### config.mk
export PLATFORM = ihp-sg13g2
export DESIGN_NAME = mult_div_unit
export DESIGN_NICKNAME = d
export VERILOG_FILES = /design/src/rtl/mult_div_unit.sv
export SDC_FILE = /design/constraint.sdc
export NUM_CORES = 1
export LEC_CHECK = 0
export ABC_CLOCK_PERIOD_IN_PS = 3150
export BUFFER_PORTS_ARGS = -buffer_cell sg13g2_buf_2
export CAP_MARGIN = 20
export CORE_MARGIN = 20
export CORE_UTILIZATION = 36
export DETAILED_ROUTE_END_ITERATION = 8
export GPL_TIMING_DRIVEN = 1
export PLACE_DENSITY = 0.58
export SYNTH_ARGS = -nofsm -noshare
export SYNTH_HDL_FRONTEND = slang
export SYNTH_SLANG_ARGS = --single-unit
### constraint.sdc
create_clock -name Clk -period 3.15 [get_ports Clk]
set_clock_uncertainty 0.05 [all_clocks]
set_input_delay 0.63 -clock Clk [delete_from_list [all_inputs] [get_ports Clk]]
set_output_delay 0.63 -clock Clk [all_outputs]
set_load 0.02 [all_outputs]
### src/rtl/mult_div_unit.sv
// mult_div_unit: iterative radix-2 multiply/divide unit with Hi/Lo result registers.
// One iteration per cycle on operand magnitudes; signs are fixed up in a final cycle.
module mult_div_unit #(
    parameter int WIDTH = 32
) (
    input  logic             Clk,
    input  logic             Reset,
    input  logic             Start,
    input  logic [1:0]       Op,
    input  logic [WIDTH-1:0] A,
    input  logic [WIDTH-1:0] B,
    input  logic             HiWrite,
    input  logic             LoWrite,
    input  logic [WIDTH-1:0] WriteData,
    output logic             Busy,
    output logic             Done,
    output logic             DivZero,
    output logic [WIDTH-1:0] Hi,
    output logic [WIDTH-1:0] Lo
);
    localparam int CW = $clog2(WIDTH) + 1;

    typedef enum logic [1:0] {IDLE, RUN, FIX} state_t;

    state_t             state_q, state_d;
    logic [CW-1:0]      cnt_q, cnt_d;
    logic [1:0]         op_q, op_d;
    logic [WIDTH-1:0]   a_q, a_d, b_q, b_d;
    logic [2*WIDTH-1:0] acc_q, acc_d;
    logic               busy_q, busy_d, done_q, done_d, dz_q, dz_d;
    logic [WIDTH-1:0]   hi_q, hi_d, lo_q, lo_d;

    logic [WIDTH-1:0]   in_a_mag, in_b_mag, a_mag, b_mag;
    logic [WIDTH:0]     mul_sum, div_rem, div_diff;
    logic [2*WIDTH-1:0] mul_step, div_step, prod;
    logic               neg_q, neg_r;

    always_comb begin
        in_a_mag = (!Op[0] && A[WIDTH-1]) ? -A : A;
        in_b_mag = (!Op[0] && B[WIDTH-1]) ? -B : B;
        a_mag    = (!op_q[0] && a_q[WIDTH-1]) ? -a_q : a_q;
        b_mag    = (!op_q[0] && b_q[WIDTH-1]) ? -b_q : b_q;
        // Multiply: acc = {partial, multiplier}; add multiplicand on LSB, shift right.
        mul_sum  = {1'b0, acc_q[2*WIDTH-1:WIDTH]} + (acc_q[0] ? {1'b0, a_mag} : '0);
        mul_step = {mul_sum, acc_q[WIDTH-1:1]};
        // Divide: acc = {remainder, quotient}; shift left, trial-subtract divisor.
        div_rem  = {acc_q[2*WIDTH-1:WIDTH], acc_q[WIDTH-1]};
        div_diff = div_rem - {1'b0, b_mag};
        div_step = div_diff[WIDTH] ? {div_rem[WIDTH-1:0], acc_q[WIDTH-2:0], 1'b0}
                                   : {div_diff[WIDTH-1:0], acc_q[WIDTH-2:0], 1'b1};
        neg_q    = !op_q[0] && (a_q[WIDTH-1] ^ b_q[WIDTH-1]);
        neg_r    = !op_q[0] && a_q[WIDTH-1];
        prod     = neg_q ? -acc_q : acc_q;
    end

    always_comb begin
        state_d = state_q;
        cnt_d   = cnt_q;
        op_d    = op_q;
        a_d     = a_q;
        b_d     = b_q;
        acc_d   = acc_q;
        busy_d  = busy_q;
        done_d  = 1'b0;
        dz_d    = dz_q;
        hi_d    = hi_q;
        lo_d    = lo_q;
        case (state_q)
            IDLE: begin
                if (Start) begin
                    state_d = RUN;
                    cnt_d   = '0;
                    op_d    = Op;
                    a_d     = A;
                    b_d     = B;
                    acc_d   = {{WIDTH{1'b0}}, Op[1] ? in_a_mag : in_b_mag};
                    busy_d  = 1'b1;
                    dz_d    = 1'b0;
                end else begin
                    hi_d = HiWrite ? WriteData : hi_q;
                    lo_d = LoWrite ? WriteData : lo_q;
                end
            end
            RUN: begin
                acc_d   = op_q[1] ? div_step : mul_step;
                cnt_d   = cnt_q + CW'(1);
                state_d = (cnt_q == CW'(WIDTH - 1)) ? FIX : RUN;
            end
            FIX: begin
                state_d = IDLE;
                busy_d  = 1'b0;
                done_d  = 1'b1;
                if (!op_q[1]) begin
                    hi_d = prod[2*WIDTH-1:WIDTH];
                    lo_d = prod[WIDTH-1:0];
                end else if (b_q == '0) begin
                    dz_d = 1'b1;
                    hi_d = a_q;
                    lo_d = '1;
                end else begin
                    hi_d = neg_r ? -acc_q[2*WIDTH-1:WIDTH] : acc_q[2*WIDTH-1:WIDTH];
                    lo_d = neg_q ? -acc_q[WIDTH-1:0] : acc_q[WIDTH-1:0];
                end
            end
            default: state_d = IDLE;
        endcase
    end

    always_ff @(posedge Clk) begin
        if (Reset) begin
            state_q <= IDLE;
            cnt_q   <= '0;
            op_q    <= '0;
            a_q     <= '0;
            b_q     <= '0;
            acc_q   <= '0;
            busy_q  <= 1'b0;
            done_q  <= 1'b0;
            dz_q    <= 1'b0;
            hi_q    <= '0;
            lo_q    <= '0;
        end else begin
            state_q <= state_d;
            cnt_q   <= cnt_d;
            op_q    <= op_d;
            a_q     <= a_d;
            b_q     <= b_d;
            acc_q   <= acc_d;
            busy_q  <= busy_d;
            done_q  <= done_d;
            dz_q    <= dz_d;
            hi_q    <= hi_d;
            lo_q    <= lo_d;
        end
    end

    assign Busy    = busy_q;
    assign Done    = done_q;
    assign DivZero = dz_q;
    assign Hi      = hi_q;
    assign Lo      = lo_q;
endmodule

### ihp-sg13g2_excerpts/config.mk
# Some lines of ihp-sg13g2/config.mk
# A value set with ?= is a default, which the design's own settings replace.
export DONT_USE_CELLS += \
sg13g2_lgcp_1 \
sg13g2_sighold \
sg13g2_slgcp_1 \
sg13g2_dfrbp_2
export IO_PLACER_V ?= Metal2
export IO_PLACER_H ?= Metal3
export CORE_MARGIN ?= 17.5
export PLACE_DENSITY ?= 0.65
export MIN_ROUTING_LAYER    ?= Metal2
export MAX_ROUTING_LAYER    ?= Metal5
### ihp-sg13g2_excerpts/tech.lef
# Some lines of ihp-sg13g2/lef/sg13g2_tech.lef
LAYER Metal1
  TYPE ROUTING ;
  DIRECTION HORIZONTAL ;
  PITCH 0.42 ;
  WIDTH 0.16 ;
END Metal1
LAYER Metal2
  TYPE ROUTING ;
  DIRECTION VERTICAL ;
  PITCH 0.48 ;
  WIDTH 0.20 ;
END Metal2
LAYER Metal3
  TYPE ROUTING ;
  DIRECTION HORIZONTAL ;
  PITCH 0.42 ;
  WIDTH 0.20 ;
END Metal3
LAYER Metal4
  TYPE ROUTING ;
  DIRECTION VERTICAL ;
  PITCH 0.48 ;
  WIDTH 0.20 ;
END Metal4
LAYER Metal5
  TYPE ROUTING ;
  DIRECTION HORIZONTAL ;
  PITCH 0.42 ;
  WIDTH 0.20 ;
END Metal5
# Some lines of ihp-sg13g2/lef/sg13g2_stdcell.lef
SITE CoreSite
  CLASS CORE ;
  SIZE 0.48 BY 3.78 ;
END CoreSite
### ihp-sg13g2_excerpts/setRC.tcl
# Some lines of ihp-sg13g2/setRC.tcl
# kohm/um and pF/um, for estimates until the routed wires are extracted.
set_layer_rc -layer Metal2 -resistance 2.53519E-03 -capacitance 1.69121E-04
set_layer_rc -layer Metal3 -resistance 1.54329E-03 -capacitance 1.82832E-04
set_layer_rc -layer Metal4 -resistance 6.31424E-04 -capacitance 1.66454E-04
set_layer_rc -layer Metal5 -resistance 6.84051E-04 -capacitance 8.57431E-05
set_wire_rc -signal -resistance 2.07259E-03 -capacitance 1.73072E-04
set_wire_rc -clock -resistance 2.48603E-03 -capacitance 1.44812E-04
### ihp-sg13g2_excerpts/cells.lib
/* An excerpt, not the whole library; the values are those that the flow read. Cells: for some kinds
   of gate, the type with the most total area after synthesis of run 1. Some cells of the worst
   setup path after layout of run 1 are included. Some of that path's arcs have their delay table,
   with only the index points near the path's slews and loads. Where several tables fit an arc's
   edges, the slowest sets its delay; tables that set no delay on this path are left out. The other
   tables are samples, cut to their first index points. Other cells, attributes and tables are
   omitted. */
/* ihp-sg13g2/lib/sg13g2_stdcell_typ_1p20V_25C.lib */
library (sg13g2_stdcell_typ_1p20V_25C) {
  delay_model : table_lookup;
  capacitive_load_unit (1,pf);
  leakage_power_unit : "1pW";
  time_unit : "1ns";
  voltage_unit : "1V";
  input_threshold_pct_fall : 50;
  input_threshold_pct_rise : 50;
  nom_temperature : 25;
  nom_voltage : 1.2;
  output_threshold_pct_fall : 50;
  output_threshold_pct_rise : 50;
  slew_lower_threshold_pct_fall : 20;
  slew_lower_threshold_pct_rise : 20;
  slew_upper_threshold_pct_fall : 80;
  slew_upper_threshold_pct_rise : 80;
  operating_conditions (sg13g2_stdcell_typ_1p20V_25C) {
    process : 1;
    temperature : 25;
    voltage : 1.2;
  }
  lu_table_template (TIMING_DELAY_7x7ds1) {
    variable_1 : input_net_transition;
    variable_2 : total_output_net_capacitance;
  }
  power_lut_template (passive_POWER_7x1ds1) {
    variable_1 : input_transition_time;
  }
  cell (sg13g2_a21oi_1) {
    area : 9.072;
    cell_leakage_power : 114.477;
    pin (Y) {
      direction : "output";
      function : "!((A1*A2)+B1)";
    }
    pin (A1) {
      direction : "input";
      capacitance : 0.00301392;
      rise_capacitance : 0.00298592;
      fall_capacitance : 0.00304192;
    }
    pin (A2) {
      direction : "input";
      capacitance : 0.00304949;
      rise_capacitance : 0.00309582;
      fall_capacitance : 0.00300316;
    }
    pin (B1) {
      direction : "input";
      capacitance : 0.00287829;
      rise_capacitance : 0.0029488;
      fall_capacitance : 0.00280779;
    }
  }
  cell (sg13g2_and2_2) {
    area : 10.8864;
    pin (X) {
      direction : "output";
      function : "(A*B)";
      timing () {
        related_pin : "B";
        timing_sense : positive_unate;
        timing_type : combinational;
        cell_rise (TIMING_DELAY_7x7ds1) {
          index_1 ("0.0186, 0.0966, 0.174");
          index_2 ("0.001, 0.0468");
          values ( \
            "0.0863817, 0.164218", \
            "0.119986, 0.198528", \
            "0.144608, 0.224905" \
          );
        }
      }
    }
    pin (A) {
      direction : "input";
      capacitance : 0.00253864;
      rise_capacitance : 0.00254264;
      fall_capacitance : 0.00253463;
    }
    pin (B) {
      direction : "input";
      capacitance : 0.00255322;
      rise_capacitance : 0.00261141;
      fall_capacitance : 0.00249503;
    }
  }
  cell (sg13g2_buf_2) {
    area : 9.072;
    pin (X) {
      direction : "output";
      function : "A";
      timing () {
        related_pin : "A";
        timing_sense : positive_unate;
        timing_type : combinational;
        cell_rise (TIMING_DELAY_7x7ds1) {
          index_1 ("0.0186, 0.0966, 0.174");
          index_2 ("0.001, 0.0468, 0.078");
          values ( \
            "0.0560683, 0.126202, 0.169967", \
            "0.0935084, 0.164723, 0.20844", \
            "0.117733, 0.190429, 0.234213" \
          );
        }
      }
    }
    pin (A) {
      direction : "input";
      capacitance : 0.00261926;
      rise_capacitance : 0.002663;
      fall_capacitance : 0.00257552;
    }
  }
  cell (sg13g2_dfrbpq_1) {
    area : 48.9888;
    cell_leakage_power : 510.516;
    pin (Q) {
      direction : "output";
      function : "IQ";
    }
    pin (CLK) {
      direction : "input";
      capacitance : 0.00276968;
      rise_capacitance : 0.00296935;
      fall_capacitance : 0.00253673;
      internal_power () {
        rise_power (passive_POWER_7x1ds1) {
          index_1 ("0.0186, 0.0966");
          values ( \
            "0.0110468, 0.0106605" \
          );
        }
      }
    }
    pin (D) {
      direction : "input";
      capacitance : 0.00141962;
      rise_capacitance : 0.00140953;
      fall_capacitance : 0.00142972;
    }
    pin (RESET_B) {
      direction : "input";
      capacitance : 0.00508666;
      rise_capacitance : 0.00509659;
      fall_capacitance : 0.00507838;
    }
    ff (IQ,IQN) {
      clear : "RESET_B'";
      clocked_on : "CLK";
      next_state : "D";
    }
  }
  cell (sg13g2_mux2_1) {
    area : 18.144;
    pin (X) {
      direction : "output";
      function : "(!S*A0)+(S*A1)";
      timing () {
        related_pin : "S";
        timing_sense : negative_unate;
        timing_type : combinational;
        when : "(A0 * !A1)";
        cell_fall (TIMING_DELAY_7x7ds1) {
          index_1 ("0.0186, 0.0966");
          index_2 ("0.001, 0.0234, 0.039");
          values ( \
            "0.138607, 0.204684, 0.240811", \
            "0.171992, 0.237997, 0.274246" \
          );
        }
      }
    }
    pin (A0) {
      direction : "input";
      capacitance : 0.00278055;
      rise_capacitance : 0.00282301;
      fall_capacitance : 0.00273808;
    }
    pin (A1) {
      direction : "input";
      capacitance : 0.00288461;
      rise_capacitance : 0.0029269;
      fall_capacitance : 0.00284232;
    }
    pin (S) {
      direction : "input";
      capacitance : 0.00505031;
      rise_capacitance : 0.00509659;
      fall_capacitance : 0.00500403;
    }
  }
  cell (sg13g2_nand2_1) {
    area : 7.2576;
    cell_leakage_power : 81.2456;
    pin (Y) {
      direction : "output";
      function : "!(A*B)";
    }
    pin (A) {
      direction : "input";
      capacitance : 0.00288593;
      rise_capacitance : 0.00292764;
      fall_capacitance : 0.00284422;
    }
    pin (B) {
      direction : "input";
      capacitance : 0.00297812;
      rise_capacitance : 0.00309603;
      fall_capacitance : 0.0028602;
    }
  }
  cell (sg13g2_nand2b_2) {
    area : 14.5152;
    pin (Y) {
      direction : "output";
      function : "!(!A_N*B)";
      timing () {
        related_pin : "B";
        timing_sense : negative_unate;
        timing_type : combinational;
        cell_fall (TIMING_DELAY_7x7ds1) {
          index_1 ("0.0186, 0.0966, 0.174");
          index_2 ("0.001, 0.0468, 0.078");
          values ( \
            "0.0274965, 0.129096, 0.195818", \
            "0.0485484, 0.170376, 0.237851", \
            "0.0602434, 0.206255, 0.277839" \
          );
        }
      }
    }
    pin (A_N) {
      direction : "input";
      capacitance : 0.00219968;
      rise_capacitance : 0.00223209;
      fall_capacitance : 0.00216728;
    }
    pin (B) {
      direction : "input";
      capacitance : 0.00561566;
      rise_capacitance : 0.00570838;
      fall_capacitance : 0.00552294;
    }
  }
  cell (sg13g2_or4_1) {
    area : 14.5152;
    pin (X) {
      direction : "output";
      function : "(A+B+C+D)";
      timing () {
        related_pin : "D";
        timing_sense : positive_unate;
        timing_type : combinational;
        cell_fall (TIMING_DELAY_7x7ds1) {
          index_1 ("0.0186, 0.0966");
          index_2 ("0.001, 0.0234");
          values ( \
            "0.140717, 0.227439", \
            "0.166576, 0.253652" \
          );
        }
      }
    }
    pin (A) {
      direction : "input";
      capacitance : 0.00258785;
      rise_capacitance : 0.00260102;
      fall_capacitance : 0.00257468;
    }
    pin (B) {
      direction : "input";
      capacitance : 0.00249715;
      rise_capacitance : 0.00253225;
      fall_capacitance : 0.00246206;
    }
    pin (C) {
      direction : "input";
      capacitance : 0.00246439;
      rise_capacitance : 0.00251537;
      fall_capacitance : 0.00241342;
    }
    pin (D) {
      direction : "input";
      capacitance : 0.00238229;
      rise_capacitance : 0.00248657;
      fall_capacitance : 0.00227801;
    }
  }
  cell (sg13g2_xnor2_1) {
    area : 14.5152;
    cell_leakage_power : 194.767;
    pin (Y) {
      direction : "output";
      function : "!(A^B)";
      timing () {
        related_pin : "B";
        timing_sense : positive_unate;
        timing_type : combinational;
        when : "A";
        cell_rise (TIMING_DELAY_7x7ds1) {
          index_1 ("0.0966, 0.174");
          index_2 ("0.001, 0.0234, 0.039");
          values ( \
            "0.100331, 0.168662, 0.211868", \
            "0.121679, 0.190904, 0.234317" \
          );
        }
      }
    }
    pin (A) {
      direction : "input";
      capacitance : 0.00562179;
      rise_capacitance : 0.00565498;
      fall_capacitance : 0.0055886;
    }
    pin (B) {
      direction : "input";
      capacitance : 0.00508831;
      rise_capacitance : 0.00510961;
      fall_capacitance : 0.00506701;
    }
  }
}
Yosys cells after proc, flatten, opt, wreduce, memory -nomap -nowiden
Index checks and enable logic that the tools add are counted.
{"block": "totals", "input_bits": 103, "rom_bits": 0, "ff_bits": 205, "out_inout_bits": 67, "latch_bits": 0, "mem_bits_rw": 0, "wordCells": 83, "memories": 0}
{"block": "classes", "n_reduce_logical": 17, "mux": 35, "n_div": 0, "multipliers": 0, "n_addsub": 10, "n_eq_ne": 9, "magnitude_cmp": 0, "bitwise_logic": 1, "shift": 0}
{"op": "$mux W32", "count": 16}
{"op": "$mux W64", "count": 4}
{"op": "$neg A32 Y32", "count": 6}
{"op": "$pmux W32 S2", "count": 2}
{"op": "$pmux W64 S2", "count": 1}
{"op": "$neg A64 Y64", "count": 1}
{"op": "$add A32 B32 Y33", "count": 1}
{"op": "$sub A33 B32 Y33", "count": 1}
{"op": "$logic_not A32 Y1", "count": 1}
{"op": "$ne A2 B2 Y1 const B", "count": 6}
{"op": "$pmux W6 S2", "count": 1}
{"op": "$add A6 B1 Y6 const B", "count": 1}
{"op": "$eq A6 B5 Y1 const B", "count": 1}
{"op": "$mux W6", "count": 1}
{"op": "$reduce_and A2 Y1", "count": 3}
{"op": "$reduce_and A3 Y1", "count": 2}
{"op": "$logic_and A1 B1 Y1", "count": 5}
{"op": "$mux W1", "count": 5}
{"op": "$mux W2", "count": 2}
{"op": "$pmux W1 S2", "count": 2}
{"op": "$pmux W2 S2", "count": 1}
{"op": "$reduce_and A4 Y1", "count": 1}
{"op": "$reduce_bool A2 Y1", "count": 2}
{"op": "$eq A2 B1 Y1 const B", "count": 1}
{"op": "other kinds (4)", "count": 5}

Longest topological paths before layout
Gate-level depths: netlist of run 1.
{"block": "logic_depth", "depth_word": 7, "mapped_depth": 28}

Worst setup path after synthesis of run 1
No wires, ideal clock.
{"block": "synth_path", "path_kind": "input-to-reg", "start": "in A[3]", "end": "reg acc_q[30]", "path_buffers": 5, "path_slack_ps": -44, "cell_stages": 22, "arrival_ps": 3027, "setup_time_ps": 117, "cell_sequence": "buf_2 > nor3_1 > nand4_1 > or3_1 > buf_1 > or4_1 > buf_2 > nor4_2 > nand2b_1 > nor3_2 > nand2b_1 > or2_1 > buf_1 > or3_1 > buf_1 > nor3_1 > nor2b_1 > nor2b_1 > nor2_1 > xnor2_1 > a221oi_1 > a21o_1"}
{"block": "synth_between", "elab_chain_len": 5}
{"item": "start, declared", "line": "10", "source": "input logic [WIDTH-1:0] A,"}
{"item": "$neg A32 Y32", "line": "39", "source": "in_a_mag = (!Op[0] && A[WIDTH-1]) ? -A : A;"}
{"item": "$mux W32", "line": "39"}
{"item": "$mux W32", "line": "76", "source": "acc_d = {{WIDTH{1'b0}}, Op[1] ? in_a_mag : in_b_mag};"}
{"item": "$mux W64", "line": "70", "source": "if (Start) begin"}
{"item": "$pmux W64 S2", "line": "68", "source": "case (state_q)"}
{"item": "end signal, assigned", "line": "116", "source": "acc_q <= '0;"}
{"item": "end signal, assigned", "line": "128", "source": "acc_q <= acc_d;"}
{"item": "end, declared", "line": "29", "source": "logic [2*WIDTH-1:0] acc_q, acc_d;"}
Every way passes these cells. The select of a mux whose other input is x is not followed.
A chain may end at the register's enable or synchronous reset.

Worst setup path in the final report of run 1
{"block": "layout_path", "start": "reg b_q[1]", "end": "reg acc_q[57]"}
{"block": "layout_between", "elab_chain_len": 6}
{"item": "start, declared", "line": "28", "source": "logic [WIDTH-1:0] a_q, a_d, b_q, b_d;"}
{"item": "start signal, assigned", "line": "115", "source": "b_q <= '0;"}
{"item": "start signal, assigned", "line": "127", "source": "b_q <= b_d;"}
{"item": "$neg A32 Y32", "line": "42", "source": "b_mag = (!op_q[0] && b_q[WIDTH-1]) ? -b_q : b_q;"}
{"item": "$mux W32 *", "line": "42"}
{"item": "$sub A33 B32 Y33 *", "line": "48", "source": "div_diff = div_rem - {1'b0, b_mag};"}
{"item": "$mux W64 *", "line": "49", "source": "div_step = div_diff[WIDTH] ? {div_rem[WIDTH-1:0], acc_q[WIDTH-2:0], 1'b0}"}
{"item": "$mux W64 *", "line": "85", "source": "acc_d = op_q[1] ? div_step : mul_step;"}
{"item": "$pmux W64 S2 *", "line": "68"}
Mark *: on every way between the ends. The rest lies on a longest branch, timed or not.

Use of the excerpt's cells after synthesis of run 1
{"cell_type": "dfrbpq_1", "count": 205, "total_area_um2": 10042.7}
{"cell_type": "xnor2_1", "count": 225, "total_area_um2": 3265.9}
{"cell_type": "nand2_1", "count": 405, "total_area_um2": 2939.3}
{"cell_type": "a21oi_1", "count": 323, "total_area_um2": 2930.3}
{"cell_type": "buf_2", "count": 73, "total_area_um2": 662.3}
{"cell_type": "mux2_1", "count": 25, "total_area_um2": 453.6}
{"cell_type": "or4_1", "count": 18, "total_area_um2": 261.3}
{"cell_type": "nand2b_2", "count": 4, "total_area_um2": 58.1}
{"cell_type": "and2_2", "count": 1, "total_area_um2": 10.9}
{"cell_type": "types not in the excerpt (32)", "count": 1858, "total_area_um2": 17793.0}
{"cell_type": "total", "count": 3137, "total_area_um2": 38417.3}

Worst setup path after layout of run 1, arc by arc
Loads are pin plus wire capacitance. Wire resistance can move a delay away from a plain table lookup.
{"block": "layout_path_start", "path_kind": "reg-to-reg", "launch_clk_at_ns": 0.2621}
{"cell_type": "dfrbpq_2", "arc": "CLK to Q", "edges": "rise to fall", "wire_delay_in_ns": 0.0000, "input_slew_ns": 0.0269, "output_load_pF": 0.0165, "arc_delay_ns": 0.1918, "out_arrival_ns": 0.4539}
{"cell_type": "nor4_2", "arc": "A to Y", "edges": "fall to rise", "wire_delay_in_ns": 0.0001, "input_slew_ns": 0.0381, "output_load_pF": 0.0105, "arc_delay_ns": 0.1744, "out_arrival_ns": 0.6284}
{"cell_type": "nand4_1", "arc": "B to Y", "edges": "rise to fall", "wire_delay_in_ns": 0.0001, "input_slew_ns": 0.1474, "output_load_pF": 0.0064, "arc_delay_ns": 0.1551, "out_arrival_ns": 0.7836}
{"cell_type": "buf_4", "arc": "A to X", "edges": "fall to fall", "wire_delay_in_ns": 0.0001, "input_slew_ns": 0.1154, "output_load_pF": 0.0238, "arc_delay_ns": 0.1218, "out_arrival_ns": 0.9055}
{"cell_type": "nor4_2", "arc": "C to Y", "edges": "fall to rise", "wire_delay_in_ns": 0.0008, "input_slew_ns": 0.0350, "output_load_pF": 0.0036, "arc_delay_ns": 0.1121, "out_arrival_ns": 1.0184}
{"cell_type": "buf_2", "arc": "A to X", "edges": "rise to rise", "wire_delay_in_ns": 0.0000, "input_slew_ns": 0.1056, "output_load_pF": 0.0220, "arc_delay_ns": 0.1288, "out_arrival_ns": 1.1472}
{"cell_type": "nand4_1", "arc": "A to Y", "edges": "rise to fall", "wire_delay_in_ns": 0.0007, "input_slew_ns": 0.0568, "output_load_pF": 0.0158, "arc_delay_ns": 0.1908, "out_arrival_ns": 1.3388}
{"cell_type": "buf_4", "arc": "A to X", "edges": "fall to fall", "wire_delay_in_ns": 0.0003, "input_slew_ns": 0.2168, "output_load_pF": 0.0180, "arc_delay_ns": 0.1467, "out_arrival_ns": 1.4858}
{"cell_type": "or4_1", "arc": "D to X", "edges": "fall to fall", "wire_delay_in_ns": 0.0005, "input_slew_ns": 0.0361, "output_load_pF": 0.0161, "arc_delay_ns": 0.2048, "out_arrival_ns": 1.6911}
{"cell_type": "nor2_2", "arc": "B to Y", "edges": "fall to rise", "wire_delay_in_ns": 0.0002, "input_slew_ns": 0.0863, "output_load_pF": 0.0159, "arc_delay_ns": 0.1019, "out_arrival_ns": 1.7932}
{"cell_type": "nand2b_2", "arc": "B to Y", "edges": "rise to fall", "wire_delay_in_ns": 0.0001, "input_slew_ns": 0.0954, "output_load_pF": 0.0168, "arc_delay_ns": 0.0900, "out_arrival_ns": 1.8832}
{"cell_type": "o21ai_1", "arc": "A2 to Y", "edges": "fall to rise", "wire_delay_in_ns": 0.0004, "input_slew_ns": 0.0715, "output_load_pF": 0.0063, "arc_delay_ns": 0.1170, "out_arrival_ns": 2.0006}
{"cell_type": "xor2_1", "arc": "B to X", "edges": "rise to rise", "wire_delay_in_ns": 0.0001, "input_slew_ns": 0.1139, "output_load_pF": 0.0055, "arc_delay_ns": 0.1370, "out_arrival_ns": 2.1377}
{"cell_type": "buf_1", "arc": "A to X", "edges": "rise to rise", "wire_delay_in_ns": 0.0000, "input_slew_ns": 0.0905, "output_load_pF": 0.0074, "arc_delay_ns": 0.0993, "out_arrival_ns": 2.2371}
{"cell_type": "or2_1", "arc": "B to X", "edges": "rise to rise", "wire_delay_in_ns": 0.0000, "input_slew_ns": 0.0411, "output_load_pF": 0.0077, "arc_delay_ns": 0.0817, "out_arrival_ns": 2.3188}
{"cell_type": "a21oi_1", "arc": "B1 to Y", "edges": "rise to fall", "wire_delay_in_ns": 0.0000, "input_slew_ns": 0.0432, "output_load_pF": 0.0058, "arc_delay_ns": 0.0418, "out_arrival_ns": 2.3607}
{"cell_type": "a21oi_2", "arc": "B1 to Y", "edges": "fall to rise", "wire_delay_in_ns": 0.0000, "input_slew_ns": 0.0606, "output_load_pF": 0.0094, "arc_delay_ns": 0.0801, "out_arrival_ns": 2.4408}
{"cell_type": "and2_2", "arc": "B to X", "edges": "rise to rise", "wire_delay_in_ns": 0.0001, "input_slew_ns": 0.0687, "output_load_pF": 0.0116, "arc_delay_ns": 0.1260, "out_arrival_ns": 2.5670}
{"cell_type": "mux2_1", "arc": "S to X", "edges": "rise to fall", "wire_delay_in_ns": 0.0002, "input_slew_ns": 0.0443, "output_load_pF": 0.0090, "arc_delay_ns": 0.1732, "out_arrival_ns": 2.7403}
{"cell_type": "buf_8", "arc": "A to X", "edges": "fall to fall", "wire_delay_in_ns": 0.0000, "input_slew_ns": 0.0512, "output_load_pF": 0.0615, "arc_delay_ns": 0.0988, "out_arrival_ns": 2.8391}
{"cell_type": "buf_2", "arc": "A to X", "edges": "fall to fall", "wire_delay_in_ns": 0.0012, "input_slew_ns": 0.0384, "output_load_pF": 0.0091, "arc_delay_ns": 0.0811, "out_arrival_ns": 2.9214}
{"cell_type": "buf_8", "arc": "A to X", "edges": "fall to fall", "wire_delay_in_ns": 0.0001, "input_slew_ns": 0.0272, "output_load_pF": 0.0227, "arc_delay_ns": 0.0748, "out_arrival_ns": 2.9963}
{"cell_type": "o21ai_1", "arc": "A1 to Y", "edges": "fall to rise", "wire_delay_in_ns": 0.0001, "input_slew_ns": 0.0239, "output_load_pF": 0.0082, "arc_delay_ns": 0.1191, "out_arrival_ns": 3.1154}
{"cell_type": "xnor2_1", "arc": "B to Y", "edges": "rise to rise", "wire_delay_in_ns": 0.0001, "input_slew_ns": 0.1157, "output_load_pF": 0.0031, "arc_delay_ns": 0.1120, "out_arrival_ns": 3.2276}
{"cell_type": "a21o_1", "arc": "A2 to X", "edges": "rise to rise", "wire_delay_in_ns": 0.0000, "input_slew_ns": 0.0760, "output_load_pF": 0.0024, "arc_delay_ns": 0.1136, "out_arrival_ns": 3.3412}
{"block": "layout_path_end", "arrival_ns": 3.3412, "required_time_ns": 3.2640, "path_slack_ns": -0.0772}

==> tab_implementation.tex, run 1 <==
\begin{tabular}{lr}
\hline
Metric & Value \\
\hline
\multicolumn{2}{l}{\textbf{Outcome}} \\
\quad Status & finished with violations \\
\quad Violated checks & negative setup slack \\
\multicolumn{2}{l}{\textbf{Power and ir drop}} \\
\quad Power per cell area & around 180 mW/mm2 \\
\quad Leakage power of the design & 3930 nW \\
\quad Relative contribution of sequential cells to total power & 47.1\% \\
\quad Worst-case vdd ir drop & 8.74 mV \\
\quad Net switching share of the total power & 25.9\% \\
\quad Relative contribution of combinational cells to total power & 23.0\% \\
\quad Clk network pwr share & 29.9\% \\
\quad Switch Pwr & roughly 2.1 mW \\
\quad Internal Dissipation & 5.97 mW \\
\multicolumn{2}{l}{\textbf{Clock network}} \\
\quad Clock transition at path regs & 30 ps \\
\quad Max H-tree Level & 2 \\
\quad Root buf cell & sg13g2\_buf\_16 \\
\quad CTS Buffer Depth & 3 \\
\quad Worst-skew pair later-pin latency & 280 ps \\
\quad Total of hold buffers inserted after clock tree synthesis & 0 \\
\quad Clock Sinks & 205 \\
\quad Total clock buffers created by CTS & 31 \\
\quad TritonCTS clock tree & built \\
\multicolumn{2}{l}{\textbf{Finish}} \\
\quad Final Util & between 40\% and 50\% \\
\quad Ant diodes & 0 \\
\quad Fraction of layout instances using a drive strength above 1 & 10.3\% \\
\quad Total Nets Final & 3,878 \\
\quad Final-layout fill cell count & 6,855 \\
\quad FF+latch area & 0.0100 mm2 \\
\quad Synth-to-layout area growth & 15.9\% \\
\quad Multi-input logic area & 0.0239 mm2 \\
\quad Count of placed standard cells in the final layout, fillers left out & 3,776 \\
\multicolumn{2}{l}{\textbf{STA}} \\
\quad Final worst path period need & between 3000 and 4000 ps \\
\quad Count of endpoints failing setup in the final report & 23 \\
\quad Max-fanout violation count & 0 \\
\quad Least setup slack across all paths after layout & -77.2 ps \\
\quad Max-Slew Margin vs Limit & 70.4\% \\
\quad Final Max Tran Viols & 0 \\
\quad Maximum frequency from static timing analysis & between 300 and 400 MHz \\
\quad Number of hold violations in the final report & 0 \\
\quad Crit share post-route & 102\% \\
\quad Measured slew at the worst slew-check pin & 742 ps \\
\quad RSZ-0062 raised after global routing & yes \\
\multicolumn{2}{l}{\textbf{Synthesis}} \\
\quad List of most frequent post-synthesis cells & sg13g2\_nand2\_1 (405), sg13g2\_a21oi\_1 (323), sg13g2\_o21ai\_1 (319) \\
\quad Average instance area after synthesis & 12.2 um2 \\
\quad Share of synthesized area occupied by flip-flops and latches & about a quarter \\
\quad Number of unique standard cell types used by synthesis & 41 \\
\quad Number of flip-flops and latches in the synthesized netlist & 205 \\
\quad Fraction of post-synthesis cell area in the top cell type by area & 26.1\% \\
\quad Post-synth top area cell & sg13g2\_dfrbpq\_1 \\
\quad Netlist area before placement & 0.0384 mm2 \\
\quad Dominant cell by count in the synthesized netlist & sg13g2\_nand2\_1 \\
\quad Predominant post-synthesis flop cell & sg13g2\_dfrbpq\_1 \\
\quad Number of warnings issued by yosys & 1 \\
\quad Synth area leaders & sg13g2\_dfrbpq\_1 (26\%), sg13g2\_xnor2\_1 (8.5\%), sg13g2\_nand2\_1 (7.7\%) \\
\quad Mapped Cells & 3,137 \\
\multicolumn{2}{l}{\textbf{Global routing}} \\
\quad Largest net degree at the start of global routing & 9 \\
\quad Wire length of the first global-routing pass & 164,000 um \\
\quad Total global routing overflow & 0 \\
\quad Initial antenna violation count & 0 \\
\quad Vias in the first global route & 22,300 \\
\quad Total global routing track utilization & 10.7\% \\
\multicolumn{2}{l}{\textbf{Routing}} \\
\quad Final antenna-violating net count & 0 \\
\quad Via-per-instance ratio & 6.15 \\
\quad Aggregate routed wire length & between 100,000 and 150,000 um \\
\quad Initial DRT Pass Iterations & 5 \\
\quad Detailed-route via count & between 20,000 and 25,000 \\
\quad Initial detailed-routing violation count & between 1,500 and 2,000 \\
\quad Routed length per placed instance & 30.0 um \\
\quad Post-route DRC & 0 \\
\multicolumn{2}{l}{\textbf{Min path}} \\
\quad Hold depth & 2 \\
\quad Endpoint with the worst hold slack & Lo[19] \\
\quad Startpoint of the tightest hold check path & Lo[19] \\
\quad Worst Hold Class & reg2reg \\
\multicolumn{2}{l}{\textbf{Placement}} \\
\quad Total instance count after detailed placement & about 3,700 \\
\quad Count of input and output buffers & 169 \\
\quad GP Congestion & 0.544 \\
\quad Total half-perimeter wirelength after legalization and detailed placement & 94,900 um \\
\multicolumn{2}{l}{\textbf{Run}} \\
\quad \# Max-Cap Violations & 0 \\
\multicolumn{2}{l}{\textbf{Floorplanning}} \\
\quad Overall die area & $\sim$0.13 mm2 \\
\quad Number of placement rows & 85 \\
\quad Tap cell count & 0 \\
\quad I/O pins & 170 \\
\quad Starting utilization of the core area & between 30 and 40\% \\
\quad Floorplan die height & between 300 and 400 um \\
\quad Floorplan Core Area & roughly 0.10 mm2 \\
\quad Die boundary width & 367 um \\
\multicolumn{2}{l}{\textbf{Worst setup path}} \\
\quad Critical path data arrival time & 3340 ps \\
\quad Worst Reg2Reg Path Length in Cells & 24 \\
\quad Startpoint type of the worst setup path & flip-flop \\
\quad CP endpoint kind & flip-flop \\
\quad Launch instance of the worst register-to-register path & b\_q[1] \\
\quad Required @ worst endpoint & between 3000 and 4000 ps \\
\quad Launch point of the critical path & b\_q[1] \\
\quad Capture point of the worst reg-to-reg path & acc\_q[57] \\
\quad Crit Path Max Fanout & 6 \\
\quad Setup slack on the worst flop-to-flop path & -80 ps \\
\quad Critical path class & reg2reg \\
\hline
\end{tabular}
cell families after synthesis:
logic type      Yosys count  synth area share (%)
flops                   205                  26.1
compound gates          825                  21.3
other cells               1                0.0189
simple gates           1236                  27.7
buf+inv                 535                  12.0
xor+xnor                310                  11.7
mux                      25                  1.18
how the worst max path moves through the flow:
stage	to	slack (ps)	cells past startpoint
floorplan	acc_q[30]	10	22
global placement	acc_q[59]	-70	20
detailed placement	acc_q[32]	-90	24
CTS	acc_q[32]	-9	25
global route	acc_q[36]	-260	25
finish	acc_q[57]	-80	24
registers in the layout, summed over array words and instances (netlist names):
name,cells
Hi,32
b_q,32
Done,1
Busy,1
Lo,32
op_q,2
a_q,32
cnt_q,6
acc_q,64
state_q,2
DivZero,1
power groups by stage:
stage	combinational, mW	clock [mW]	sequential (mW)
6_report	1.85	2.41	3.80
5_1_grt	2.03	2.52	3.81
2_1_floorplan	1.25	0	3.76
4_1_cts	1.77	2.42	3.80
3_3_place_gp	1.75	0	3.82
3_5_place_dp	1.75	0	3.82
layout make-up:
type	instances	share of cell area, %
clock buffer	34	3.41
inverter	112	1.39
multi-input combinational	2396	53.7
sequential	205	22.6
tie	205	3.34
timing repair buffer	824	15.6
layout by cell type (no fill, tap or decap), types with 36 or more instances in the layout:
master           count
sg13g2_dfrbpq_1    202
sg13g2_xnor2_1     225
sg13g2_xor2_1       85
sg13g2_o21ai_1     319
sg13g2_nand2b_1     49
sg13g2_a21oi_1     320
sg13g2_a221oi_1     74
sg13g2_and2_1       41
sg13g2_or2_1        52
sg13g2_nor3_1       86
sg13g2_buf_16       36
sg13g2_buf_2       223
sg13g2_nand2_1     404
sg13g2_nor2_1      309
sg13g2_nand3_1      82
sg13g2_buf_1       559
sg13g2_a22oi_1      70
sg13g2_inv_1       108
sg13g2_tiehi       205
layer usage:
metal,global-route usage (%),vias up,routed length (um)
Metal1,-,11700,-
Metal2,24.7,10700,55000
Metal3,18.3,782,52800
Metal4,0.170,14,5310
Metal5,0.0868,-,312
timing repair:
item                                   in CTS  in global routing
setup endpoints to repair                  31                 64
pin swaps                                  25                 70
gates cloned                                0                  0
endpoints found under the hold margin       0                  0
setup buffers                              14                 55
gates resized for setup                    11                 46
critical path, stage by stage (launching register included):
cell             delay (ps)
sg13g2_dfrbpq_2         190
sg13g2_nor4_2           170
sg13g2_nand4_1          160
sg13g2_buf_4            120
sg13g2_nor4_2           110
sg13g2_buf_2            130
sg13g2_nand4_1          190
sg13g2_buf_4            150
sg13g2_or4_1            200
sg13g2_nor2_2           100
sg13g2_nand2b_2          90
sg13g2_o21ai_1          120
sg13g2_xor2_1           140
sg13g2_buf_1            100
sg13g2_or2_1             80
sg13g2_a21oi_1           40
sg13g2_a21oi_2           80
sg13g2_and2_2           130
sg13g2_mux2_1           170
sg13g2_buf_8            100
sg13g2_buf_2             80
sg13g2_buf_8             70
sg13g2_o21ai_1          120
sg13g2_xnor2_1          110
sg13g2_a21o_1           110
through the flow:
stage               area [um2]  TNS [ps]  setup WS [ps]  hold slack, ps  power, mW
finish                   44500      -755          -77.2             250       8.07
global route             44500     -7470           -257             266       8.36
CTS                      43900     -8.73          -8.73             252       7.99
detailed placement       42200     -1750          -87.2             239       5.58
global placement         42200      -391          -74.3             233       5.57
floorplan                39900         0           12.5             214       5.01
(Power assumes the default switching activity.)
==> inputs of run 2 (changes only) <==
- RECOVER_POWER: default -> 100
==> run 2 against run 1 <==
Compared with the run above:
- the run still ends with negative setup slack unresolved
- largest power group unchanged
- utilization is 0.16 points lower
- critical endpoint is now acc_q[0]
- first-iteration DRC count fell by 3.9%
- critical path type unchanged
- worst setup slack worse by 17 ps
- largest cell class unchanged
==> tab_implementation.tex, run 2 (same netlist as run 1, synthesis figures left out) <==
\begin{tabular}{lr}
\hline
Metric & Value \\
\hline
\multicolumn{2}{l}{\textbf{Outcome}} \\
\quad Status & finished with violations (unchanged) \\
\quad Violated checks & negative setup slack (unchanged) \\
\multicolumn{2}{l}{\textbf{Power and ir drop}} \\
\quad Worst-case vdd ir drop & 8.60 mV (was 8.74 mV) \\
\quad Leakage power of the design & 3930 nW (about the same) \\
\quad Power per cell area & 181 mW/mm2 (about the same) \\
\quad Total power & 8.05 mW (was 8.07 mW) \\
\multicolumn{2}{l}{\textbf{Global routing}} \\
\quad Total global routing overflow & 0 (unchanged) \\
\quad Total global routing track utilization & 10.7\% (unchanged) \\
\quad Wire length of the first global-routing pass & 164,000 um (unchanged) \\
\quad Vias in the first global route & 22,300 (unchanged) \\
\quad Initial antenna violation count & 0 (unchanged) \\
\quad Largest net degree at the start of global routing & 9 (unchanged) \\
\multicolumn{2}{l}{\textbf{Placement}} \\
\quad Count of input and output buffers & 169 (unchanged) \\
\quad GP Congestion & 0.544 (unchanged) \\
\quad Total half-perimeter wirelength after legalization and detailed placement & 94,900 um (unchanged) \\
\quad Instance area after placement & 0.0422 mm2 (unchanged) \\
\multicolumn{2}{l}{\textbf{Clock network}} \\
\quad Root buf cell & sg13g2\_buf\_16 (unchanged) \\
\quad Clock Sinks & 205 (unchanged) \\
\quad Total of hold buffers inserted after clock tree synthesis & 0 (unchanged) \\
\quad Worst-skew pair later-pin latency & 280 ps (about the same) \\
\quad Clock transition at path regs & 30 ps (about the same) \\
\quad TritonCTS clock tree & built (unchanged) \\
\quad Max H-tree Level & 2 (unchanged) \\
\quad CTS Buffer Depth & 3 (unchanged) \\
\quad Total clock buffers created by CTS & 31 (unchanged) \\
\multicolumn{2}{l}{\textbf{STA}} \\
\quad Maximum frequency from static timing analysis & 308 MHz (was 310 MHz) \\
\quad TNS Setup & -1020 ps (was -755 ps) \\
\quad Least setup slack across all paths after layout & -94.4 ps (was -77.2 ps) \\
\quad Max-Slew Margin vs Limit & 70.9\% (was 70.4\%) \\
\quad Measured slew at the worst slew-check pin & 729 ps (was 742 ps) \\
\quad RSZ-0062 raised after global routing & yes (unchanged) \\
\quad Final Max Tran Viols & 0 (unchanged) \\
\quad Count of endpoints failing setup in the final report & 28 (was 23) \\
\quad Number of hold violations in the final report & 0 (unchanged) \\
\quad Final worst path period need & 3240 ps (was 3230 ps) \\
\quad Max-fanout violation count & 0 (unchanged) \\
\quad Crit share post-route & 103\% (was 102\%) \\
\multicolumn{2}{l}{\textbf{Worst setup path}} \\
\quad Slowest stage delay, CP & 200 ps (about the same) \\
\quad Crit Path Max Fanout & 6 (unchanged) \\
\quad Critical path data arrival time & 3320 ps (was 3340 ps) \\
\quad Critical path cell sequence & nor4\_2 -> nand4\_1 -> buf\_4 -> nor4\_2 -> buf\_2 -> nand4\_1 -> buf\_4 -> or4\_1 -> nor2\_2 -> nand2b\_2 -> o21ai\_1 -> xor2\_1 -> buf\_1 -> or2\_1 -> a21oi\_1 -> a21oi\_2 -> and2\_2 -> mux2\_1 -> buf\_8 -> buf\_2 -> nor2\_2 -> a21o\_1 -> a221oi\_1 (was nor4\_2 -> nand4\_1 -> buf\_4 -> nor4\_2 -> buf\_2 -> nand4\_1 -> buf\_4 -> or4\_1 -> nor2\_2 -> nand2b\_2 -> o21ai\_1 -> xor2\_1 -> buf\_1 -> or2\_1 -> a21oi\_1 -> a21oi\_2 -> and2\_2 -> mux2\_1 -> buf\_8 -> buf\_2 -> buf\_8 -> o21ai\_1 -> xnor2\_1 -> a21o\_1) \\
\quad CP endpoint kind & flip-flop (unchanged) \\
\quad Startpoint type of the worst setup path & flip-flop (unchanged) \\
\quad Setup slack on the worst flop-to-flop path & -90 ps (was -80 ps) \\
\quad Critical path class & reg2reg (unchanged) \\
\quad Required @ worst endpoint & 3230 ps (was 3260 ps) \\
\quad Slowest stage cell on the critical path & sg13g2\_or4\_1 (unchanged) \\
\multicolumn{2}{l}{\textbf{Routing}} \\
\quad Initial DRT Pass Iterations & 5 (unchanged) \\
\quad Aggregate routed wire length & 113,000 um (about the same) \\
\quad Routed length per placed instance & 30.0 um (about the same) \\
\quad Initial detailed-routing violation count & 1,508 (was 1,569) \\
\quad Final antenna-violating net count & 0 (unchanged) \\
\quad Via-per-instance ratio & 6.16 (was 6.15) \\
\quad Post-route DRC & 0 (unchanged) \\
\quad Detailed-route via count & 23,200 (about the same) \\
\multicolumn{2}{l}{\textbf{Run}} \\
\quad \# Max-Cap Violations & 0 (unchanged) \\
\multicolumn{2}{l}{\textbf{Floorplanning}} \\
\quad Overall die area & 0.134 mm2 (unchanged) \\
\quad I/O pins & 170 (unchanged) \\
\quad Floorplan Core Area & 0.105 mm2 (unchanged) \\
\quad Number of placement rows & 85 (unchanged) \\
\quad Floorplan die height & 367 um (unchanged) \\
\quad Starting utilization of the core area & 36.6\% (unchanged) \\
\quad Die boundary width & 367 um (unchanged) \\
\quad Tap cell count & 0 (unchanged) \\
\multicolumn{2}{l}{\textbf{Min path}} \\
\quad Worst Hold Class & reg2reg (unchanged) \\
\multicolumn{2}{l}{\textbf{Finish}} \\
\quad FF+latch area & 0.0100 mm2 (unchanged) \\
\quad Cell area after layout & 0.0444 mm2 (was 0.0445 mm2) \\
\quad Ant diodes & 0 (unchanged) \\
\quad Final Util & 42.3\% (was 42.5\%) \\
\quad Multi-input logic area & 0.0239 mm2 (about the same) \\
\quad Synth-to-layout area growth & 15.5\% (was 15.9\%) \\
\quad Number of flip-flops under the largest register name & 64 (unchanged) \\
\quad Total Nets Final & 3,878 (unchanged) \\
\quad Most frequent cells in the layout & sg13g2\_buf\_1 (632), sg13g2\_nand2\_1 (404), sg13g2\_a21oi\_1 (320) (was sg13g2\_buf\_1 (559), sg13g2\_nand2\_1 (404), sg13g2\_a21oi\_1 (320)) \\
\quad Fraction of layout instances using a drive strength above 1 & 8.29\% (was 10.3\%) \\
\quad Leading cell type in the layout, fill and taps excluded & sg13g2\_buf\_1 (unchanged) \\
\quad Top register by number of flip-flops & acc\_q (unchanged) \\
\quad Final-layout fill cell count & 6,899 (was 6,855) \\
\hline
\end{tabular}
## run 2: cell types whose count changed in the layout (fill, tap and decap cells not counted)
cell           delta
sg13g2_buf_1     +73
sg13g2_nor4_2     -3
sg13g2_buf_2     -73
sg13g2_nor4_1     +3
## run 2: path summary, 6_finish.rpt
kind | to | from | cells after the start
setup reg to reg | acc_q[0] | b_q[1] | 23
hold reg to reg | Lo[19] | Lo[19] | 2
setup / recovery | acc_q[0] | b_q[1] | 23
hold / removal | Lo[19] | Lo[19] | 2
## run 2: layout make-up
cell class	count	area share [%]
flip-flops and latches	205	22.7
multi-input cells	2396	53.8
repair buffers	824	15.3
clock buffers	34	3.43
tie cells	205	3.35
inverters	112	1.39
## run 2: repair_timing
action | 4_1_cts | 5_1_grt
pin swaps | 25 | 70
endpoints found under the setup margin | 31 | 64
resized for setup | 11 | 46
setup buffers | 14 | 55
## run 2: per-layer routing
metal | wire (um) | up-vias | GRT usage, %
Metal1 | - | 11700 | -
Metal2 | 54500 | 10700 | 24.7
Metal4 | 5630 | 28 | 0.170
Metal5 | 415 | - | 0.0868
Metal3 | 52800 | 776 | 18.3
## run 2: where the power goes
group | total (mW) | switching [mW] | internal, mW
Combinational | 1.84 | 1.12 | 0.726
Clock | 2.41 | 0.858 | 1.55
Sequential | 3.80 | 0.106 | 3.69
Total | 8.05 | 2.08 | 5.96
## run 2: worst max-delay path, delay by kind of cell (launching register included)
kind	cells	cell delay, ps
AND/OR/NAND/NOR	10	1410
buffers and inverters	6	680
AO/OA/AOI/OAI	5	460
flip-flops	1	190
multiplexers	1	170
XOR/XNOR	1	140
## run 2: per-stage QoR
| step | hold slack [ps] | cells | setup WS, ps |
|---|---|---|---|
| 6_report | 250 | 3776 | -94.4 |
| 5_1_grt | 265 | 3776 | -257 |
| 4_1_cts | 252 | 3724 | -8.73 |
| 3_5_place_dp | 239 | 3677 | -87.2 |
| 3_3_place_gp | 233 | 3677 | -74.3 |
| 2_1_floorplan | 214 | 3341 | 12.5 |
==> inputs of run 3 (changes only) <==
- GPL_TIMING_DRIVEN: 1 -> 0
==> run 3 against run 2 <==
Compared with the run above:
- the run still ends with negative setup slack unresolved
- global-route usage is 2.7 points higher
- utilization increased by 4.8 points
- cell area rose by 11%
- clock power grew 2%
- maximum frequency fell by 15%
- critical path depth rose by 8
- routed wire length is 26% higher
- critical path type unchanged
- critical endpoint is now acc_q[38]
==> tab_implementation.tex, run 3 (same netlist as run 1, synthesis figures left out) <==
\begin{tabular}{lr}
\hline
Metric & Value \\
\hline
\multicolumn{2}{l}{\textbf{Routing}} \\
\quad Final antenna-violating net count & 0 (unchanged) \\
\quad Initial DRT Pass Iterations & 5 (unchanged) \\
\quad Initial detailed-routing violation count & 2,199 (was 1,508) \\
\quad Detailed-route via count & 26,100 (was 23,200) \\
\quad Aggregate routed wire length & 143,000 um (was 113,000 um) \\
\quad Post-route DRC & 0 (unchanged) \\
\quad Routed length per placed instance & 34.7 um (was 30.0 um) \\
\quad Via-per-instance ratio & 6.34 (was 6.16) \\
\multicolumn{2}{l}{\textbf{Floorplanning}} \\
\quad Floorplan Core Area & 0.105 mm2 (unchanged) \\
\quad Overall die area & 0.134 mm2 (unchanged) \\
\quad I/O pins & 170 (unchanged) \\
\quad Floorplan die height & 367 um (unchanged) \\
\quad Die boundary width & 367 um (unchanged) \\
\quad Tap cell count & 0 (unchanged) \\
\quad Number of placement rows & 85 (unchanged) \\
\quad Starting utilization of the core area & 36.6\% (unchanged) \\
\multicolumn{2}{l}{\textbf{Clock network}} \\
\quad Total clock buffers created by CTS & 31 (unchanged) \\
\quad Total of hold buffers inserted after clock tree synthesis & 0 (unchanged) \\
\quad Clock transition at path regs & 30 ps (about the same) \\
\quad Root buf cell & sg13g2\_buf\_16 (unchanged) \\
\quad CTS Buffer Depth & 3 (unchanged) \\
\quad Worst-skew pair later-pin latency & 290 ps (was 280 ps) \\
\quad Clock Sinks & 205 (unchanged) \\
\quad Max H-tree Level & 2 (unchanged) \\
\quad TritonCTS clock tree & built (unchanged) \\
\multicolumn{2}{l}{\textbf{STA}} \\
\quad Measured slew at the worst slew-check pin & 538 ps (was 729 ps) \\
\quad Count of endpoints failing setup in the final report & 104 (was 28) \\
\quad Maximum frequency from static timing analysis & 262 MHz (was 308 MHz) \\
\quad Final Max Tran Viols & 0 (unchanged) \\
\quad Max-fanout violation count & 0 (unchanged) \\
\quad Number of hold violations in the final report & 0 (unchanged) \\
\quad Least setup slack across all paths after layout & -665 ps (was -94.4 ps) \\
\quad RSZ-0062 raised after global routing & yes (unchanged) \\
\quad Crit share post-route & 121\% (was 103\%) \\
\quad Max-Slew Margin vs Limit & 78.5\% (was 70.9\%) \\
\quad Final worst path period need & 3810 ps (was 3240 ps) \\
\multicolumn{2}{l}{\textbf{Worst setup path}} \\
\quad Slowest stage cell on the critical path & sg13g2\_a221oi\_1 (was sg13g2\_or4\_1) \\
\quad CP endpoint kind & flip-flop (unchanged) \\
\quad Startpoint type of the worst setup path & flip-flop (unchanged) \\
\quad Slowest stage delay, CP & 220 ps (was 200 ps) \\
\quad Critical path class & reg2reg (unchanged) \\
\quad Required @ worst endpoint & 3240 ps (was 3230 ps) \\
\quad Worst path most repeated cell & sg13g2\_o21ai\_1 \\
\quad Crit Path Max Fanout & 8 (was 6) \\
\quad Critical path data arrival time & 3910 ps (was 3320 ps) \\
\multicolumn{2}{l}{\textbf{Placement}} \\
\quad Count of input and output buffers & 146 (was 169) \\
\quad GP Congestion & 0.537 (was 0.544) \\
\quad Total half-perimeter wirelength after legalization and detailed placement & 114,000 um (was 94,900 um) \\
\quad Worst slack at placement & -1530 ps (was -87.2 ps) \\
\quad Total instance count after detailed placement & 3,701 (was 3,677) \\
\multicolumn{2}{l}{\textbf{Global routing}} \\
\quad Wire length of the first global-routing pass & 198,000 um (was 164,000 um) \\
\quad Initial antenna violation count & 0 (unchanged) \\
\quad Largest net degree at the start of global routing & 9 (unchanged) \\
\quad Total global routing track utilization & 13.4\% (was 10.7\%) \\
\quad Total global routing overflow & 0 (unchanged) \\
\quad Vias in the first global route & 24,600 (was 22,300) \\
\multicolumn{2}{l}{\textbf{Finish}} \\
\quad Most frequent cells in the layout & sg13g2\_buf\_1 (854), sg13g2\_nand2\_1 (387), sg13g2\_o21ai\_1 (319) (was sg13g2\_buf\_1 (632), sg13g2\_nand2\_1 (404), sg13g2\_a21oi\_1 (320)) \\
\quad Number of flip-flops under the largest register name & 64 (unchanged) \\
\quad Final-layout fill cell count & 6,577 (was 6,899) \\
\quad Leading cell type in the layout, fill and taps excluded & sg13g2\_buf\_1 (unchanged) \\
\quad FF+latch area & 0.0101 mm2 (was 0.0100 mm2) \\
\quad Multi-input logic area & 0.0242 mm2 (was 0.0239 mm2) \\
\quad Ant diodes & 0 (unchanged) \\
\quad Count of placed standard cells in the final layout, fillers left out & 4,113 (was 3,776) \\
\quad Top register by number of flip-flops & acc\_q (unchanged) \\
\quad Fraction of layout instances using a drive strength above 1 & 12.0\% (was 8.29\%) \\
\quad Total Nets Final & 4,215 (was 3,878) \\
\quad Synth-to-layout area growth & 28.6\% (was 15.5\%) \\
\multicolumn{2}{l}{\textbf{Power and ir drop}} \\
\quad Total power & 8.47 mW (was 8.05 mW) \\
\quad Power per cell area & 171 mW/mm2 (was 181 mW/mm2) \\
\quad Worst-case vdd ir drop & 7.38 mV (was 8.60 mV) \\
\quad Leakage power of the design & 3730 nW (was 3930 nW) \\
\multicolumn{2}{l}{\textbf{Outcome}} \\
\quad Status & finished with violations (unchanged) \\
\quad Violated checks & negative setup slack (unchanged) \\
\multicolumn{2}{l}{\textbf{Run}} \\
\quad \# Max-Cap Violations & 0 (unchanged) \\
\multicolumn{2}{l}{\textbf{Min path}} \\
\quad Worst Hold Class & reg2reg (unchanged) \\
\hline
\end{tabular}
==> run 3: cell count changes in the layout (fill, tap and decap cells not counted), sizes merged <==
cell / delta
buf: +337
==> run 3: worst paths after layout <==
kind | depth (start not counted) | endpoint | slack [ps] | start
setup / recovery | 31 | acc_q[38] | -660 | op_q[0]
hold / removal | 2 | Lo[19] | 250 | Lo[19]
setup reg to reg | 31 | acc_q[38] | -660 | op_q[0]
hold reg to reg | 2 | Lo[19] | 250 | Lo[19]
==> run 3: critical path, delay by kind of cell (launching register included) <==
family | cells | cell delay [ps]
AOI/OAI and AO/OA | 12 | 1520
muxes | 1 | 130
and+or+nand+nor | 4 | 380
xor gates and xnor gates | 1 | 110
DFF | 1 | 190
buffers and inverters | 13 | 1300
==> run 3: final cells by class <==
type                       instances  share of cell area (%)
multi-input combinational       2396                    48.9
tie                              205                    3.01
clock buffer                      34                    3.08
buffer                           407                    8.33
inverter                         112                    1.25
sequential                       205                    20.3
timing repair buffer             754                    15.0
==> run 3: where the power goes <==
part	switching, mW	internal (mW)
sequential	0.0403	3.69
clock	0.903	1.55
combinational	1.37	0.915
total	2.32	6.15
==> run 3: what timing repair did <==
| action | CTS | global route |
|---|---|---|
| setup endpoints to repair | 100 | 103 |
| resized for setup | 260 | 109 |
| pin swaps | 176 | 125 |
| setup buffers | 335 | 120 |
==> run 3: per-stage QoR <==
step / instance area, um2 / hold WS (ps) / TNS, ps / util, %
after global placement: 41200 / 236 / -29010 / 39.3
after CTS: 48300 / 246 / -21530 / 46.0
after floorplan: 39900 / 214 / 0 / -
after global routing: 49400 / 265 / -52480 / 47.1
final: 49400 / 246 / -31760 / 47.1
after detailed placement: 42800 / 239 / -78910 / 40.8
==> run 3: layer usage <==
layer | wire length (um) | global-route usage, %
Metal5 | 2230 | 0.444
Metal4 | 13500 | 1.73
Metal3 | 64200 | 22.2
Metal2 | 62800 | 29.9
